--- src/rtl/fetch_unit_if.sv ---
// fetch_unit_if: instruction-memory request/response channel between fetch_unit (master) and imem (slave).
interface fetch_unit_if #(
    parameter int DATA_WIDTH = 32
) ();
    logic                  imem_req;
    logic [DATA_WIDTH-1:0] imem_addr;
    logic                  imem_ready;
    logic                  imem_rvalid;
    logic [DATA_WIDTH-1:0] imem_rdata;
    modport master (output imem_req, imem_addr, input imem_ready, imem_rvalid, imem_rdata);
    modport slave (input imem_req, imem_addr, output imem_ready, imem_rvalid, imem_rdata);
endinterface

--- src/rtl/fetch_unit.sv ---
// fetch_unit: IF-stage PC owner issuing variable-latency imem requests into an in-order response FIFO.
// FETCH_BYPASS_EN: a response arriving at an empty FIFO drives the IF outputs in the same cycle.
module fetch_unit #(
    parameter int                    DATA_WIDTH = 32,
    parameter logic [DATA_WIDTH-1:0] RESET_PC   = 32'hBFC00000,
    parameter int                    FIFO_DEPTH = 4
) (
    input  logic                  clk,
    input  logic                  rst_n,
    input  logic                  stallF,
    input  logic                  redirect,
    input  logic [DATA_WIDTH-1:0] redirect_pc,
    fetch_unit_if.master          imem,
    output logic                  validF,
    output logic [DATA_WIDTH-1:0] instrF,
    output logic [DATA_WIDTH-1:0] PCF,
    output logic [DATA_WIDTH-1:0] PCPlus4F
);
    localparam int CW = $clog2(FIFO_DEPTH + 1);
    localparam int AW = $clog2(FIFO_DEPTH);
    localparam logic [CW:0] DEPTH_C = FIFO_DEPTH[CW:0];
    localparam logic [DATA_WIDTH-1:0] FOUR = DATA_WIDTH'(4);

    logic [DATA_WIDTH-1:0] fetch_pc_q, fetch_pc_d, resp_pc_q, resp_pc_d;
    logic [CW-1:0]         out_q, out_d, drop_q, drop_d, count_q, count_d;
    logic [AW-1:0]         wr_q, wr_d, rd_q, rd_d;
    logic [DATA_WIDTH-1:0] pc_mem_q [FIFO_DEPTH];
    logic [DATA_WIDTH-1:0] ins_mem_q [FIFO_DEPTH];
    logic [CW:0]           inflight;
    logic                  accept, resp, keep, push, pop, fwd, head_valid;

    always_comb begin
        // stale responses still awaiting their drop count against the budget
        inflight       = {1'b0, out_q} + {1'b0, count_q};
        imem.imem_req  = rst_n && !redirect && (inflight < DEPTH_C);
        imem.imem_addr = fetch_pc_q;
        accept         = imem.imem_req && imem.imem_ready;
        resp           = imem.imem_rvalid && (out_q != '0);
        keep           = resp && (drop_q == '0) && !redirect;
        head_valid     = count_q != '0;
`ifdef FETCH_BYPASS_EN
        fwd            = keep && !head_valid;
`else
        fwd            = 1'b0;
`endif
        validF         = head_valid || fwd;
        pop            = head_valid && !stallF && !redirect;
        push           = keep && !(fwd && !stallF);
        PCF            = fwd ? resp_pc_q : head_valid ? pc_mem_q[rd_q] : '0;
        instrF         = fwd ? imem.imem_rdata : head_valid ? ins_mem_q[rd_q] : '0;
        PCPlus4F       = validF ? PCF + FOUR : '0;
        fetch_pc_d     = accept ? fetch_pc_q + FOUR : fetch_pc_q;
        resp_pc_d      = keep ? resp_pc_q + FOUR : resp_pc_q;
        out_d          = out_q + CW'(accept) - CW'(resp);
        drop_d         = drop_q - CW'(resp && (drop_q != '0));
        wr_d           = wr_q + AW'(push);
        rd_d           = rd_q + AW'(pop);
        count_d        = count_q + CW'(push) - CW'(pop);
        if (redirect) begin
            fetch_pc_d = redirect_pc;
            resp_pc_d  = redirect_pc;
            drop_d     = out_q - CW'(resp);
            wr_d       = '0;
            rd_d       = '0;
            count_d    = '0;
        end
    end

    always_ff @(posedge clk) begin
        if (!rst_n) begin
            fetch_pc_q <= RESET_PC;
            resp_pc_q  <= RESET_PC;
            out_q      <= '0;
            drop_q     <= '0;
            count_q    <= '0;
            wr_q       <= '0;
            rd_q       <= '0;
        end else begin
            fetch_pc_q <= fetch_pc_d;
            resp_pc_q  <= resp_pc_d;
            out_q      <= out_d;
            drop_q     <= drop_d;
            count_q    <= count_d;
            wr_q       <= wr_d;
            rd_q       <= rd_d;
        end
    end

    always_ff @(posedge clk) begin
        if (push) begin
            pc_mem_q[wr_q]  <= resp_pc_q;
            ins_mem_q[wr_q] <= imem.imem_rdata;
        end
    end

    rvalid_without_request: assert property (@(posedge clk) disable iff (!rst_n) imem.imem_rvalid |-> out_q != '0);
endmodule
--- src/flat_wrapper.sv ---
// flat-port wrapper written by rule: the top's interface ports become plain ports
module fetch_unit_flat 
#(
    parameter int                    DATA_WIDTH = 32,
    parameter logic [DATA_WIDTH-1:0] RESET_PC   = 32'hBFC00000,
    parameter int                    FIFO_DEPTH = 4
)
  (clk, rst_n, stallF, redirect, redirect_pc, validF, instrF, PCF, PCPlus4F, imem_imem_req, imem_imem_addr, imem_imem_ready, imem_imem_rvalid, imem_imem_rdata);
  fetch_unit_if #(.DATA_WIDTH(DATA_WIDTH)) imem_i ();
  input  logic clk;
  input  logic rst_n;
  input  logic stallF;
  input  logic redirect;
  input  logic [DATA_WIDTH-1:0] redirect_pc;
  output logic validF;
  output logic [DATA_WIDTH-1:0] instrF;
  output logic [DATA_WIDTH-1:0] PCF;
  output logic [DATA_WIDTH-1:0] PCPlus4F;
  output wire logic [$bits(imem_i.imem_req)-1:0] imem_imem_req;
  output wire logic [$bits(imem_i.imem_addr)-1:0] imem_imem_addr;
  input wire logic [$bits(imem_i.imem_ready)-1:0] imem_imem_ready;
  input wire logic [$bits(imem_i.imem_rvalid)-1:0] imem_imem_rvalid;
  input wire logic [$bits(imem_i.imem_rdata)-1:0] imem_imem_rdata;
  assign imem_imem_req = imem_i.imem_req;
  assign imem_imem_addr = imem_i.imem_addr;
  assign imem_i.imem_ready = imem_imem_ready;
  assign imem_i.imem_rvalid = imem_imem_rvalid;
  assign imem_i.imem_rdata = imem_imem_rdata;
  fetch_unit #(.DATA_WIDTH(DATA_WIDTH), .RESET_PC(RESET_PC), .FIFO_DEPTH(FIFO_DEPTH)) u_core (.clk(clk), .rst_n(rst_n), .stallF(stallF), .redirect(redirect), .redirect_pc(redirect_pc), .imem(imem_i), .validF(validF), .instrF(instrF), .PCF(PCF), .PCPlus4F(PCPlus4F));
endmodule
--- config.mk ---
export PLATFORM = ihp-sg13g2
export DESIGN_NAME = fetch_unit_flat
export DESIGN_NICKNAME = d
export VERILOG_FILES = /design/src/rtl/fetch_unit_if.sv /design/src/rtl/fetch_unit.sv /design/src/flat_wrapper.sv
export SDC_FILE = /design/constraint.sdc
export NUM_CORES = 1
export LEC_CHECK = 0
export BUFFER_PORTS_ARGS = -buffer_cell sg13g2_buf_2
export CAP_MARGIN = 10
export CORE_MARGIN = 24
export CORE_UTILIZATION = 50
export CTS_CLUSTER_DIAMETER = 30
export DETAILED_ROUTE_END_ITERATION = 8
export GPL_TIMING_DRIVEN = 0
export HOLD_SLACK_MARGIN = 0.12
export PLACE_DENSITY = 0.77
export SETUP_SLACK_MARGIN = 0.1
export SKIP_LAST_GASP = 1
export SLEW_MARGIN = 10
export SYNTH_ARGS = -nofsm -noshare
export SYNTH_HDL_FRONTEND = slang
export SYNTH_SLANG_ARGS = --single-unit
--- constraint.sdc ---
create_clock -name clk -period 1.5 [get_ports clk]
set_input_delay 0.15 -clock clk [delete_from_list [all_inputs] [get_ports clk]]
set_output_delay 0.15 -clock clk [all_outputs]
set_load 0.05 [all_outputs]
; Word level (Yosys, flattened, before mapping)
; Memories as Yosys holds them, arrays and structs flattened. A register that Yosys moved wholly into a read port is not among the register bits.
; Index checks and enable logic that the tools add are counted.
[word_totals]
input_bits = 70
elab_cells = 53
ram_bits = 256
out_inout_bits = 130
n_memories = 2
register_bits = 77
[memory_table]
columns = name, words, word_bits, rd, rd_ports_with_merged_regs, write_ports, line_no
row1 = u_core.ins_mem_q, 4, 32, 1, 1, 1, fetch_unit.sv:28  ; logic [DATA_WIDTH-1:0] ins_mem_q [FIFO_DEPTH];
row2 = u_core.pc_mem_q, 4, 32, 1, 1, 1, fetch_unit.sv:27  ; logic [DATA_WIDTH-1:0] pc_mem_q [FIFO_DEPTH];
[op_classes]
n_bitwise = 1
add_sub_neg = 12
n_mux = 12
n_lt_le_gt_ge = 1
reduce_logical = 18
[ops]
columns = operator, n
row1 = 2-to-1 mux 32 bit, 7
row2 = adder 32 x 3 -> 32 bit (second input constant), 3
row3 = subtractor 3 x 1 -> 3 bit, 4
row4 = logical AND 1 bit, 9
row5 = nonzero test 3 bit, 3
row6 = adder 3 x 1 -> 3 bit, 2
row7 = adder 2 x 1 -> 2 bit, 2
row8 = adder 3 x 3 -> 4 bit, 1
row9 = < comparator 4 x 3 -> 1 bit (second input constant), 1
row10 = 2-to-1 mux 2 bit, 2
row11 = nonzero test 2 bit, 2
row12 = logical NOT 3 bit, 1
row13 = 2-to-1 mux 3 bit, 1
row14 = logical NOT 1 bit, 2
row15 = 2-to-1 mux 1 bit, 2
row16 = OR reduction 2 bit, 1
row17 = NOT 1 bit, 1

; Logic depth before layout (Yosys ltp)
; Gate-level depths: netlist of the first run.
[logic_depth]
ltp_word = 6
mapped_depth = 12

; Worst setup path before layout of the first run
; Ideal clock, no wire load.
[synth_timing]
path_kind = flip-flop to output port
start = register u_core.rd_q[0] (netlist name)
end = output port PCPlus4F[30]
slack_ns = -0.334
path_stages_with_launch = 11
required_time_ns = 1.350
n_path_buf = 3
arrival_time_ns = 1.684
cell_sequence = dfrbpq_1 > buf_8 > mux4_1 > nand2_2 > inv_2 > nand3b_1 > buf_2 > nor4_2 > buf_8 > nand4_1 > xnor2_1
[synth_lines]
columns = element, line_no
row1 = end: declaration, flat_wrapper.sv:18  ; output logic [DATA_WIDTH-1:0] PCPlus4F;

==> results of run 1 <==
[per-stage QoR]
step	instances	worst slack, ns	utilization
global route	2530	-1.22	0.830
finish	2530	-1.10	0.830
floorplan	1784	-0.234	-
global placement	1980	-0.552	0.584
CTS	2409	-0.944	0.769
detailed placement	2062	-2.17	0.593
[cells by family after synthesis]
family                 count (synthesis)  share of synthesized area
XOR/XNOR                              53                     0.0246
buffers and inverters                193                     0.0608
AO/OA/AOI/OAI                        166                     0.0510
multiplexers                         332                      0.234
other                                  1                   0.000232
AND/OR/NAND/NOR                      378                      0.110
flip-flops                           331                      0.519
[repair_timing]
action,in CTS,in global routing
pin swaps,32,34
hold endpoints to repair,200,0
setup buffers,69,121
gates resized for setup,296,264
hold buffers,74,0
setup endpoints to repair,399,409
[report_power, final]
group	switching (uW)	internal, uW
Sequential	543	13200
Combinational	1910	1720
Clock	5120	13300
[worst register-to-register path: cells and delay by family (launching register included)]
| family | cells | stage delay, ns |
|---|---|---|
| flip-flops | 1 | 0.18 |
| multiplexers | 1 | 0.26 |
| buffers and inverters | 8 | 1.05 |
| AND/OR/NAND/NOR | 4 | 0.41 |
[layout make-up]
type,instances,area [sq um],share of cell area
Clock inverter,59,414,0.00813
Buffer,158,3000,0.0588
Multi-Input combinational cell,929,13300,0.262
Tie cell,331,2400,0.0472
Timing Repair Buffer,542,9110,0.179
Clock buffer,145,6210,0.122
Sequential cell,331,16200,0.319
Inverter,35,223,0.00438
[flip-flops by register name, summed over array words and instances, names as in the netlist, 3 cells and up]
name / count
u_core.resp_pc_q: 31
u_core.drop_q: 3
u_core.pc_mem_q: 128
u_core.out_q: 3
u_core.count_q: 3
u_core.ins_mem_q: 128
u_core.imem.imem_addr: 31
[worst max-delay path by stage]
| stage | slack (ns) | endpoint | startpoint |
|---|---|---|---|
| after detailed placement | -2.17 | PCPlus4F[0] | u_core.rd_q[1]$_SDFF_PP0_ |
| final | -1.10 | PCPlus4F[29] | u_core.rd_q[0]$_SDFF_PP0_ |
| after floorplan | -0.23 | PCPlus4F[30] | u_core.rd_q[0]$_SDFF_PP0_ |
| after global placement | -0.55 | PCPlus4F[31] | u_core.rd_q[0]$_SDFF_PP0_ |
| after CTS | -0.94 | PCPlus4F[31] | u_core.rd_q[0]$_SDFF_PP0_ |
| after global routing | -1.22 | PCPlus4F[29] | u_core.rd_q[0]$_SDFF_PP0_ |
[routing by layer]
layer   GRT usage  wire (um)  vias to the layer above
Metal4     0.0160      16600                       37
Metal1          -          -                     7240
Metal2      0.343      55400                     8482
Metal5          0        122                        -
Metal3      0.189      42500                     1447
[cell usage after synthesis (17+ instances only)]
cell	count	area share
nand2_1	74	0.017
a21oi_1	69	0.020
mux4_1	65	0.079
dfrbpq_1	331	0.52
inv_1	31	0.0054
mux2_1	267	0.15
buf_2	43	0.012
and2_1	74	0.021
buf_1	73	0.017
nor2_1	71	0.016
a22oi_1	18	0.0062
nor3_1	17	0.0049
xnor2_1	36	0.017
nand3_1	44	0.013
xor2_1	17	0.0079
o21ai_1	65	0.019
buf_4	28	0.013
nand4_1	21	0.0073
==> impl_metrics.env, run 1 <==
export IMPL_cts_max_level=4
export IMPL_path_depth=15
export IMPL_clk_pin_slew_ns=0.02
export IMPL_crit_fanout=6
export IMPL_worst_pin_slew_ns=0.399
export IMPL_finClkSkew_ns=0.0225
export IMPL_setup_slack_ns=-1.10
export IMPL_drc=0
export IMPL_via_count=17200
export IMPL_grt_pass1_vias=15500
export IMPL_grt_usage=0.133
export IMPL_port_buffers=196
export IMPL_fin_setup_tns_ns=-126.04
export IMPL_insertion_delay_ns=0.44
export IMPL_initial_core_util=0.510
export IMPL_finalCriticalPeriod_ns=2.60
export IMPL_outcome="finished, violations left"
export IMPL_hold_viol_final=0
export IMPL_ys_seq_elements=331
export IMPL_cts_tree="built"
export IMPL_fmax_mhz=384
export IMPL_reg2reg_slack_ns=-0.51
export IMPL_hold_path_class="in -> reg"
export IMPL_maxCapViolCount=0
export IMPL_crit_type="reg -> out"
export IMPL_tap_cells=0
export IMPL_core_area_sq_um=61300
export IMPL_final_area_sq_um=50900
export IMPL_final_max_slew_viol_count=0
export IMPL_clk_path_buf_depth=3
export IMPL_crit_top_cell="buf_8"
export IMPL_path_cells="buf_8 -> buf_16 -> buf_16 -> buf_8 -> mux4_1 -> nand2_2 -> a21o_2 -> nor4_2 -> buf_2 -> buf_8 -> buf_16 -> buf_2 -> nand3b_1 -> xnor2_1 -> buf_8"
export IMPL_hold_slack_ns=0.152
export IMPL_nFillCells=1530
export IMPL_critPathBufInv=9
export IMPL_crit_family="buffers and inverters"
export IMPL_wl_per_cell_um=45.3
export IMPL_required_ns=1.35
export IMPL_worst_path_max_delay_cell="mux4_1"
export IMPL_cp_arrival_ns=2.45
export IMPL_power_uw=35800
export IMPL_r2r_start="u_core.out_q[2]$_SDFF_PN0_"
export IMPL_numCtsBuffers=116
export IMPL_drive_above_1_share=0.270
export IMPL_ys_flop_type="dfrbpq_1"
export IMPL_cpPeakStageDelay_ns=0.26
export IMPL_grt_setup_unrepaired="yes"
export IMPL_layout_area_overhead_vs_synth_pct=62.9
export IMPL_wl_um=115000
export IMPL_root_buffer="buf_8"
export IMPL_antenna_found_initial=0
export IMPL_worst_r2r_cell_count=13
export IMPL_ant_nets=0
export IMPL_worst_hold_path_endpoint="u_core.imem.imem_addr[8]$_SDFFE_PN0P_"
export IMPL_ir_worst_vdd_mv=9.53
export IMPL_placed_area_sq_um=36400
export IMPL_antennaDiodeCount=0
export IMPL_dieHeight_um=298
export IMPL_cts_num_sinks=331
export IMPL_std_cell_rows=65
export IMPL_gp_congestion=0.579
export IMPL_final_common_cell="tiehi"
export IMPL_layout_common_cells="331 x tiehi, 320 x dfrbpq_1, 259 x mux2_1, 237 x buf_16, 215 x buf_1"
export IMPL_synth_area_sq_um=31300
export IMPL_grt_overflow=0
export IMPL_min_period_over_period=1.74
export IMPL_setup_viol=392
export IMPL_grt_pass1_wl_um=132000
export IMPL_layout_nets=2514
export IMPL_cp_start_kind="flop"
export IMPL_slew_headroom=0.841
export IMPL_leakage_uw=1.39
export IMPL_die_area_sq_um=88800
export IMPL_first_pass_iters=5
export IMPL_yosysSeqAreaShare=0.519
export IMPL_die_width_um=298
export IMPL_drv_fanout=1
export IMPL_worstSetupEndpointType="output pin"
export IMPL_netlist_instances=1454
export IMPL_yosys_warnings=1
export IMPL_regToRegEndpoint="u_core.pc_mem_q[3][28]$_DFFE_PP_"
export IMPL_hold_path_startpoint="imem_imem_ready"
export IMPL_avgViaCountPerCell=6.80
export IMPL_yosys_cell_types_count=37
export IMPL_powerDensity_nw_per_um2=703
export IMPL_hold_depth=5
export IMPL_first_iter_violations=1868
export IMPL_violations="max-fanout violations, negative setup slack"
export IMPL_avgSynthCellArea_sq_um=21.5
export IMPL_pin_count=200
export IMPL_dp_hpwl_um=54900
export IMPL_grt_max_degree=17
Power figures use the tool's default switching activity.
==> run 2, diff against run 1 <==
CORE_UTILIZATION = 40   (was 50)
PLACE_DENSITY = 0.64   (was 0.77)
==> run 2 against run 1 <==
- the run still ends with max-fanout violations, negative setup slack unresolved
- largest cell class unchanged
- worst hold slack better by 0.025 ns
- power is 4.0% lower
- non-clock buffer count shrank 77
- first-iteration DRC count is 63% lower
- highest routed layer is now Metal4
- via count fell by 20%
- flip-flop and latch count stayed put
- utilization shrank 20 points
- die area is 21% higher
- clock skew grew 0.0064 ns
- cell count fell by 3.1%
- combinational power down 17%
- clock power fell by 4%
==> impl_metrics.env, run 2 (synthesis gave the netlist of run 1 again) <==
export IMPL_p_clk_frac=0.519
export IMPL_largest_registers="u_core.ins_mem_q (128), u_core.pc_mem_q (128)"
export IMPL_swShare=0.181
export IMPL_cp_arrival_ns=2.25
export IMPL_fin_setup_tns_ns=-80.36
export IMPL_layout_area_overhead_vs_synth_pct=56.2
export IMPL_worst_pin_slew_ns=0.317
export IMPL_ant_nets=0
export IMPL_avgViaCountPerCell=5.65
export IMPL_final_common_cell="tiehi"
export IMPL_place_ws_ns=-2.09
export IMPL_fmax_mhz=417
export IMPL_std_cell_rows=73
export IMPL_min_period_over_period=1.60
export IMPL_crit_type="reg -> out"
export IMPL_port_buffers=196
export IMPL_tap_cells=0
export IMPL_wl_per_cell_um=31.8
export IMPL_route_metal3_wl_um=33200
export IMPL_slew_headroom=0.874
export IMPL_drc=0
export IMPL_dieHeight_um=328
export IMPL_die_width_um=328
export IMPL_wl_um=78100
export IMPL_outcome="finished, violations left"
export IMPL_dp_hpwl_um=56600
export IMPL_setup_slack_ns=-0.899
export IMPL_final_max_slew_viol_count=0
export IMPL_root_buffer="buf_16"
export IMPL_drive_above_1_share=0.252
export IMPL_crit_start="u_core.rd_q[0]$_SDFF_PP0_"
export IMPL_crit_fanout=4
export IMPL_grt_usage=0.0901
export IMPL_cts_tree="built"
export IMPL_setup_viol=317
export IMPL_via_count=13800
export IMPL_intPower_uw=28100
export IMPL_p_seq_frac=0.393
export IMPL_worstSetupEndpointType="output pin"
export IMPL_drv_fanout=1
export IMPL_critPathBufInv=10
export IMPL_p_comb_frac=0.088
export IMPL_finalCriticalPeriod_ns=2.40
export IMPL_finClkSkew_ns=0.0290
export IMPL_r2r_start="u_core.count_q[1]$_SDFF_PP0_"
export IMPL_layout_common_cells="331 x tiehi, 320 x dfrbpq_1, 259 x mux2_1, 206 x buf_16, 182 x buf_2"
export IMPL_leakage_uw=2.34
export IMPL_die_area_sq_um=107000
export IMPL_cp_start_kind="flop"
export IMPL_clk_path_buf_depth=3
export IMPL_initial_core_util=0.405
export IMPL_antennaDiodeCount=0
export IMPL_cts_num_sinks=331
export IMPL_worst_path_max_delay_cell="mux4_1"
export IMPL_dr_wl_metal4_um=2700
export IMPL_first_pass_iters=5
export IMPL_grt_pass1_vias=14200
export IMPL_hold_viol_final=0
export IMPL_path_cells="buf_8 -> buf_16 -> buf_16 -> buf_16 -> mux4_1 -> and2_1 -> buf_8 -> nand2_2 -> nor4_2 -> buf_1 -> buf_1 -> buf_1 -> buf_2 -> nand4_1 -> mux2_2 -> buf_8"
export IMPL_cpPeakStageDelay_ns=0.24
export IMPL_power_uw=34400
export IMPL_required_ns=1.35
export IMPL_grt_overflow=0
export IMPL_metal2_length_um=42100
export IMPL_layout_nets=2441
export IMPL_clk_pin_slew_ns=0.02
export IMPL_gp_congestion=0.539
export IMPL_p_switching_uw=6220
export IMPL_powerDensity_nw_per_um2=704
export IMPL_crit_family="buffers and inverters"
export IMPL_first_iter_violations=694
export IMPL_insertion_delay_ns=0.35
export IMPL_violations="max-fanout violations, negative setup slack"
export IMPL_hold_path_class="in -> reg"
export IMPL_grt_max_degree=17
export IMPL_grt_setup_unrepaired="yes"
export IMPL_cts_max_level=4
export IMPL_maxCapViolCount=0
export IMPL_core_area_sq_um=77100
export IMPL_ir_worst_vdd_mv=8.54
export IMPL_hold_path_startpoint="rst_n"
export IMPL_pin_count=200
export IMPL_antenna_found_initial=0
export IMPL_fin_util=0.633
export IMPL_numCtsBuffers=120
export IMPL_grt_pass1_wl_um=110000
## run 2: cell types whose count changed in the layout (fill, tap and decap cells not counted), moves of 5 or more
cell	previous run	this run
dlygate4sd3_1	74	68
buf_1	215	181
buf_4	14	22
buf_8	126	109
inv_2	33	25
buf_16	237	206
and2_1	55	60
and2_2	19	14
inv_4	12	3
inv_1	49	63
## run 2: layer usage
layer / track usage / part of all wire
Metal5: 0 / 0
Metal4: 0.00281 / 0.035
Metal3: 0.144 / 0.43
Metal2: 0.222 / 0.54
## run 2: path summary, 6_finish.rpt
check | end | slack, ns | depth (start not counted)
setup / recovery | PCPlus4F[27] | -0.90 | 16
hold / removal | u_core.count_q[1]$_SDFF_PP0_ | 0.18 | 4
setup reg to reg | u_core.imem.imem_addr[26]$_SDFFE_PN1P_ | -0.50 | 14
hold reg to reg | u_core.pc_mem_q[3][22]$_DFFE_PP_ | 0.31 | 2
## run 2: stage by stage
step	area [sq um]	cells	hold slack, ns
floorplan	34000	1784	0.260
global placement	35800	1980	0.298
detailed placement	36400	2062	0.300
CTS	45600	2359	0.125
global route	48800	2451	0.134
finish	48800	2451	0.177
## run 2: worst min-delay path, delay by kind of cell
| kind | cells | cell delay [ns] |
|---|---|---|
| compound gates | 1 | 0.05 |
| buf+inv | 2 | 0.21 |
| simple gates | 1 | 0.04 |
## run 2: power groups by stage
stage	sequential, uW	combinational, uW	clock (uW)
after global routing	13600	3230	18400
after floorplan	13500	1880	0
final	13500	3020	17800
after CTS	13500	2770	17800
after detailed placement	13600	2560	0
after global placement	13500	2490	0
## run 2: cell type report
class	count	area [sq um]
plain buffers	158	2810
clock buffers	145	6230
clock inverters	57	352
fillers	3426	28300
inverters	35	240
multi-input cells	929	13300
flip-flops and latches	331	16200
tie cells	331	2400
repair buffers	465	7280
## run 2: timing repair
action | CTS | global route
hold endpoints to repair | 191 | 9
hold buffers | 66 | 2
gates resized for setup | 178 | 239
setup buffers | 29 | 90
pin swaps | 11 | 31
gates cloned | 0 | 0
setup endpoints to repair | 402 | 413
==> run 3, diff against run 2 <==
PLACE_DENSITY = unset   (was 0.64)
PLACE_DENSITY_LB_ADDON = 0.3   (was unset)
==> run 3 against run 2 <==
- register-to-register slack better by 0.27 ns
- first-iteration DRC count up 13%
- the flow still finishes with violations (max-fanout violations, negative setup slack)
- maximum frequency fell by 2.7%
- global-route usage increased by 0.49 points
- combinational power grew 9.6%
==> impl_metrics.env, run 3 (synthesis gave the netlist of run 1 again) <==
export IMPL_outcome="finished, violations left"
export IMPL_violations="max-fanout violations, negative setup slack"
export IMPL_route_metal3_wl_um=35100
export IMPL_grt_pass1_wl_um=116000
export IMPL_clk_path_buf_depth=3
export IMPL_maxCapViolCount=0
export IMPL_dp_hpwl_um=56200
export IMPL_drc=0
export IMPL_gp_congestion=0.544
export IMPL_swShare=0.184
export IMPL_tap_cells=0
export IMPL_placed_area_sq_um=36400
export IMPL_core_area_sq_um=77100
export IMPL_metal2_length_um=43700
export IMPL_fmax_mhz=406
export IMPL_pin_count=200
export IMPL_cts_max_level=4
export IMPL_crit_fanout=5
export IMPL_finClkSkew_ns=0.0284
export IMPL_intPower_uw=28900
export IMPL_ir_worst_vdd_mv=12.9
export IMPL_grt_setup_unrepaired="yes"
export IMPL_first_iter_violations=781
export IMPL_crit_family="buffers and inverters"
export IMPL_routed_top_layer="Metal5"
export IMPL_via_count=14200
export IMPL_layout_common_cells="331 x tiehi, 320 x dfrbpq_1, 259 x mux2_1, 228 x buf_16, 164 x buf_8"
export IMPL_dr_wl_metal4_um=2750
export IMPL_avgViaCountPerCell=5.71
export IMPL_cts_tree="built"
export IMPL_leakage_uw=2.28
export IMPL_p_comb_frac=0.093
export IMPL_path_cells="buf_8 -> buf_16 -> buf_16 -> buf_1 -> mux4_1 -> nand3b_1 -> buf_8 -> nor4_2 -> buf_1 -> buf_2 -> buf_8 -> buf_16 -> nand3b_1 -> xnor2_1 -> buf_8"
export IMPL_final_area_sq_um=50900
export IMPL_critPathBufInv=10
export IMPL_cp_arrival_ns=2.32
export IMPL_wl_per_cell_um=32.9
export IMPL_p_switching_uw=6510
export IMPL_hold_path_class="in -> reg"
export IMPL_die_width_um=328
export IMPL_initial_core_util=0.405
export IMPL_largest_registers="u_core.ins_mem_q (128), u_core.pc_mem_q (128)"
export IMPL_crit_type="reg -> out"
export IMPL_final_max_slew_viol_count=0
export IMPL_cts_num_sinks=331
export IMPL_fin_setup_tns_ns=-63.66
export IMPL_first_pass_iters=5
export IMPL_setup_viol=282
export IMPL_cp_start_kind="flop"
export IMPL_die_area_sq_um=107000
export IMPL_crit_top_cell="buf_8"
export IMPL_ant_nets=0
export IMPL_grt_overflow=0
export IMPL_grt_pass1_vias=14800
export IMPL_p_seq_frac=0.382
export IMPL_p_clk_frac=0.524
export IMPL_hold_viol_final=0
export IMPL_grt_max_degree=17
export IMPL_slew_headroom=0.882
export IMPL_powerDensity_nw_per_um2=695
export IMPL_drv_fanout=1
export IMPL_std_cell_rows=73
export IMPL_root_buffer="buf_16"
export IMPL_layout_area_overhead_vs_synth_pct=62.8
export IMPL_grt_usage=0.0951
export IMPL_antennaDiodeCount=0
export IMPL_drive_above_1_share=0.290
export IMPL_port_buffers=196
export IMPL_wl_um=81600
export IMPL_stdcell_count=2482
export IMPL_worst_pin_slew_ns=0.295
export IMPL_layout_nets=2464
export IMPL_worst_path_max_delay_cell="mux4_1"
export IMPL_setup_slack_ns=-0.965
export IMPL_final_common_cell="tiehi"
export IMPL_dp_cells=2062
export IMPL_finalCriticalPeriod_ns=2.47
export IMPL_dieHeight_um=328
export IMPL_numCtsBuffers=121
export IMPL_cpPeakStageDelay_ns=0.26
export IMPL_antenna_found_initial=0
export IMPL_clk_pin_slew_ns=0.02
export IMPL_required_ns=1.35
export IMPL_worstSetupEndpointType="output pin"
export IMPL_nFillCells=3228
export IMPL_insertion_delay_ns=0.35
export IMPL_min_period_over_period=1.64
## run 3: power by group through the flow
stage / combinational [uW] / clock (uW) / sequential, uW
6_report: 3310 / 18500 / 13500
5_1_grt: 3520 / 19100 / 13600
4_1_cts: 3080 / 18600 / 13500
3_5_place_dp: 2600 / 0 / 13600
3_3_place_gp: 2520 / 0 / 13500
2_1_floorplan: 1880 / 0 / 13500
## run 3: final cells by class
cell class                 instances  area [sq um]  area share
timing repair buffer             487          8600       0.169
sequential                       331         16200       0.319
clock inverter                    59           419     0.00823
buffer                           158          3130      0.0616
inverter                          35           263     0.00517
clock buffer                     152          6460       0.127
tie                              331          2400      0.0472
multi-input combinational        929         13400       0.263
## run 3: per-layer routing
metal,vias up,global-route usage
Metal5,-,0
Metal4,2,0.00214
Metal3,380,0.151
Metal2,6652,0.235
Metal1,7147,-
## run 3: worst register-to-register path, stage by stage, from the launching register on
cell	delay, ns
dfrbpq_1	0.17
buf_2	0.08
or3_1	0.09
buf_8	0.08
nand3_1	0.06
buf_2	0.09
or3_1	0.12
buf_2	0.09
nor2_2	0.07
buf_8	0.09
buf_16	0.09
buf_4	0.11
buf_1	0.25
mux2_1	0.24
## run 3: final timing paths
check,depth (start not counted),from,to,slack (ns)
max,15,u_core.rd_q[0]$_SDFF_PP0_,PCPlus4F[29],-0.97
min,3,rst_n,u_core.resp_pc_q[23]$_SDFFE_PN1P_,0.19
max reg2reg,13,u_core.out_q[0]$_SDFF_PN0_,u_core.ins_mem_q[0][7]$_DFFE_PP_,-0.23
min reg2reg,1,u_core.pc_mem_q[3][21]$_DFFE_PP_,u_core.pc_mem_q[3][21]$_DFFE_PP_,0.31
## run 3: repair_timing
| item | 4_1_cts | 5_1_grt |
|---|---|---|
| gates resized for setup | 451 | 200 |
| endpoints found under the setup margin | 396 | 406 |
| hold buffers | 68 | 0 |
| hold endpoints to repair | 191 | 0 |
| pin swaps | 47 | 75 |
| setup buffers | 85 | 56 |
## run 3: per-stage QoR
step                setup WS, ns  hold WS [ns]  utilization  power (uW)
finish                    -0.965         0.185        0.660       35400
global route               -1.10         0.166        0.660       36200
CTS                       -0.916         0.128        0.634       35200
detailed placement         -2.06         0.304        0.472       16200
global placement          -0.590         0.296        0.464       16100
floorplan                 -0.234         0.260            -       15400
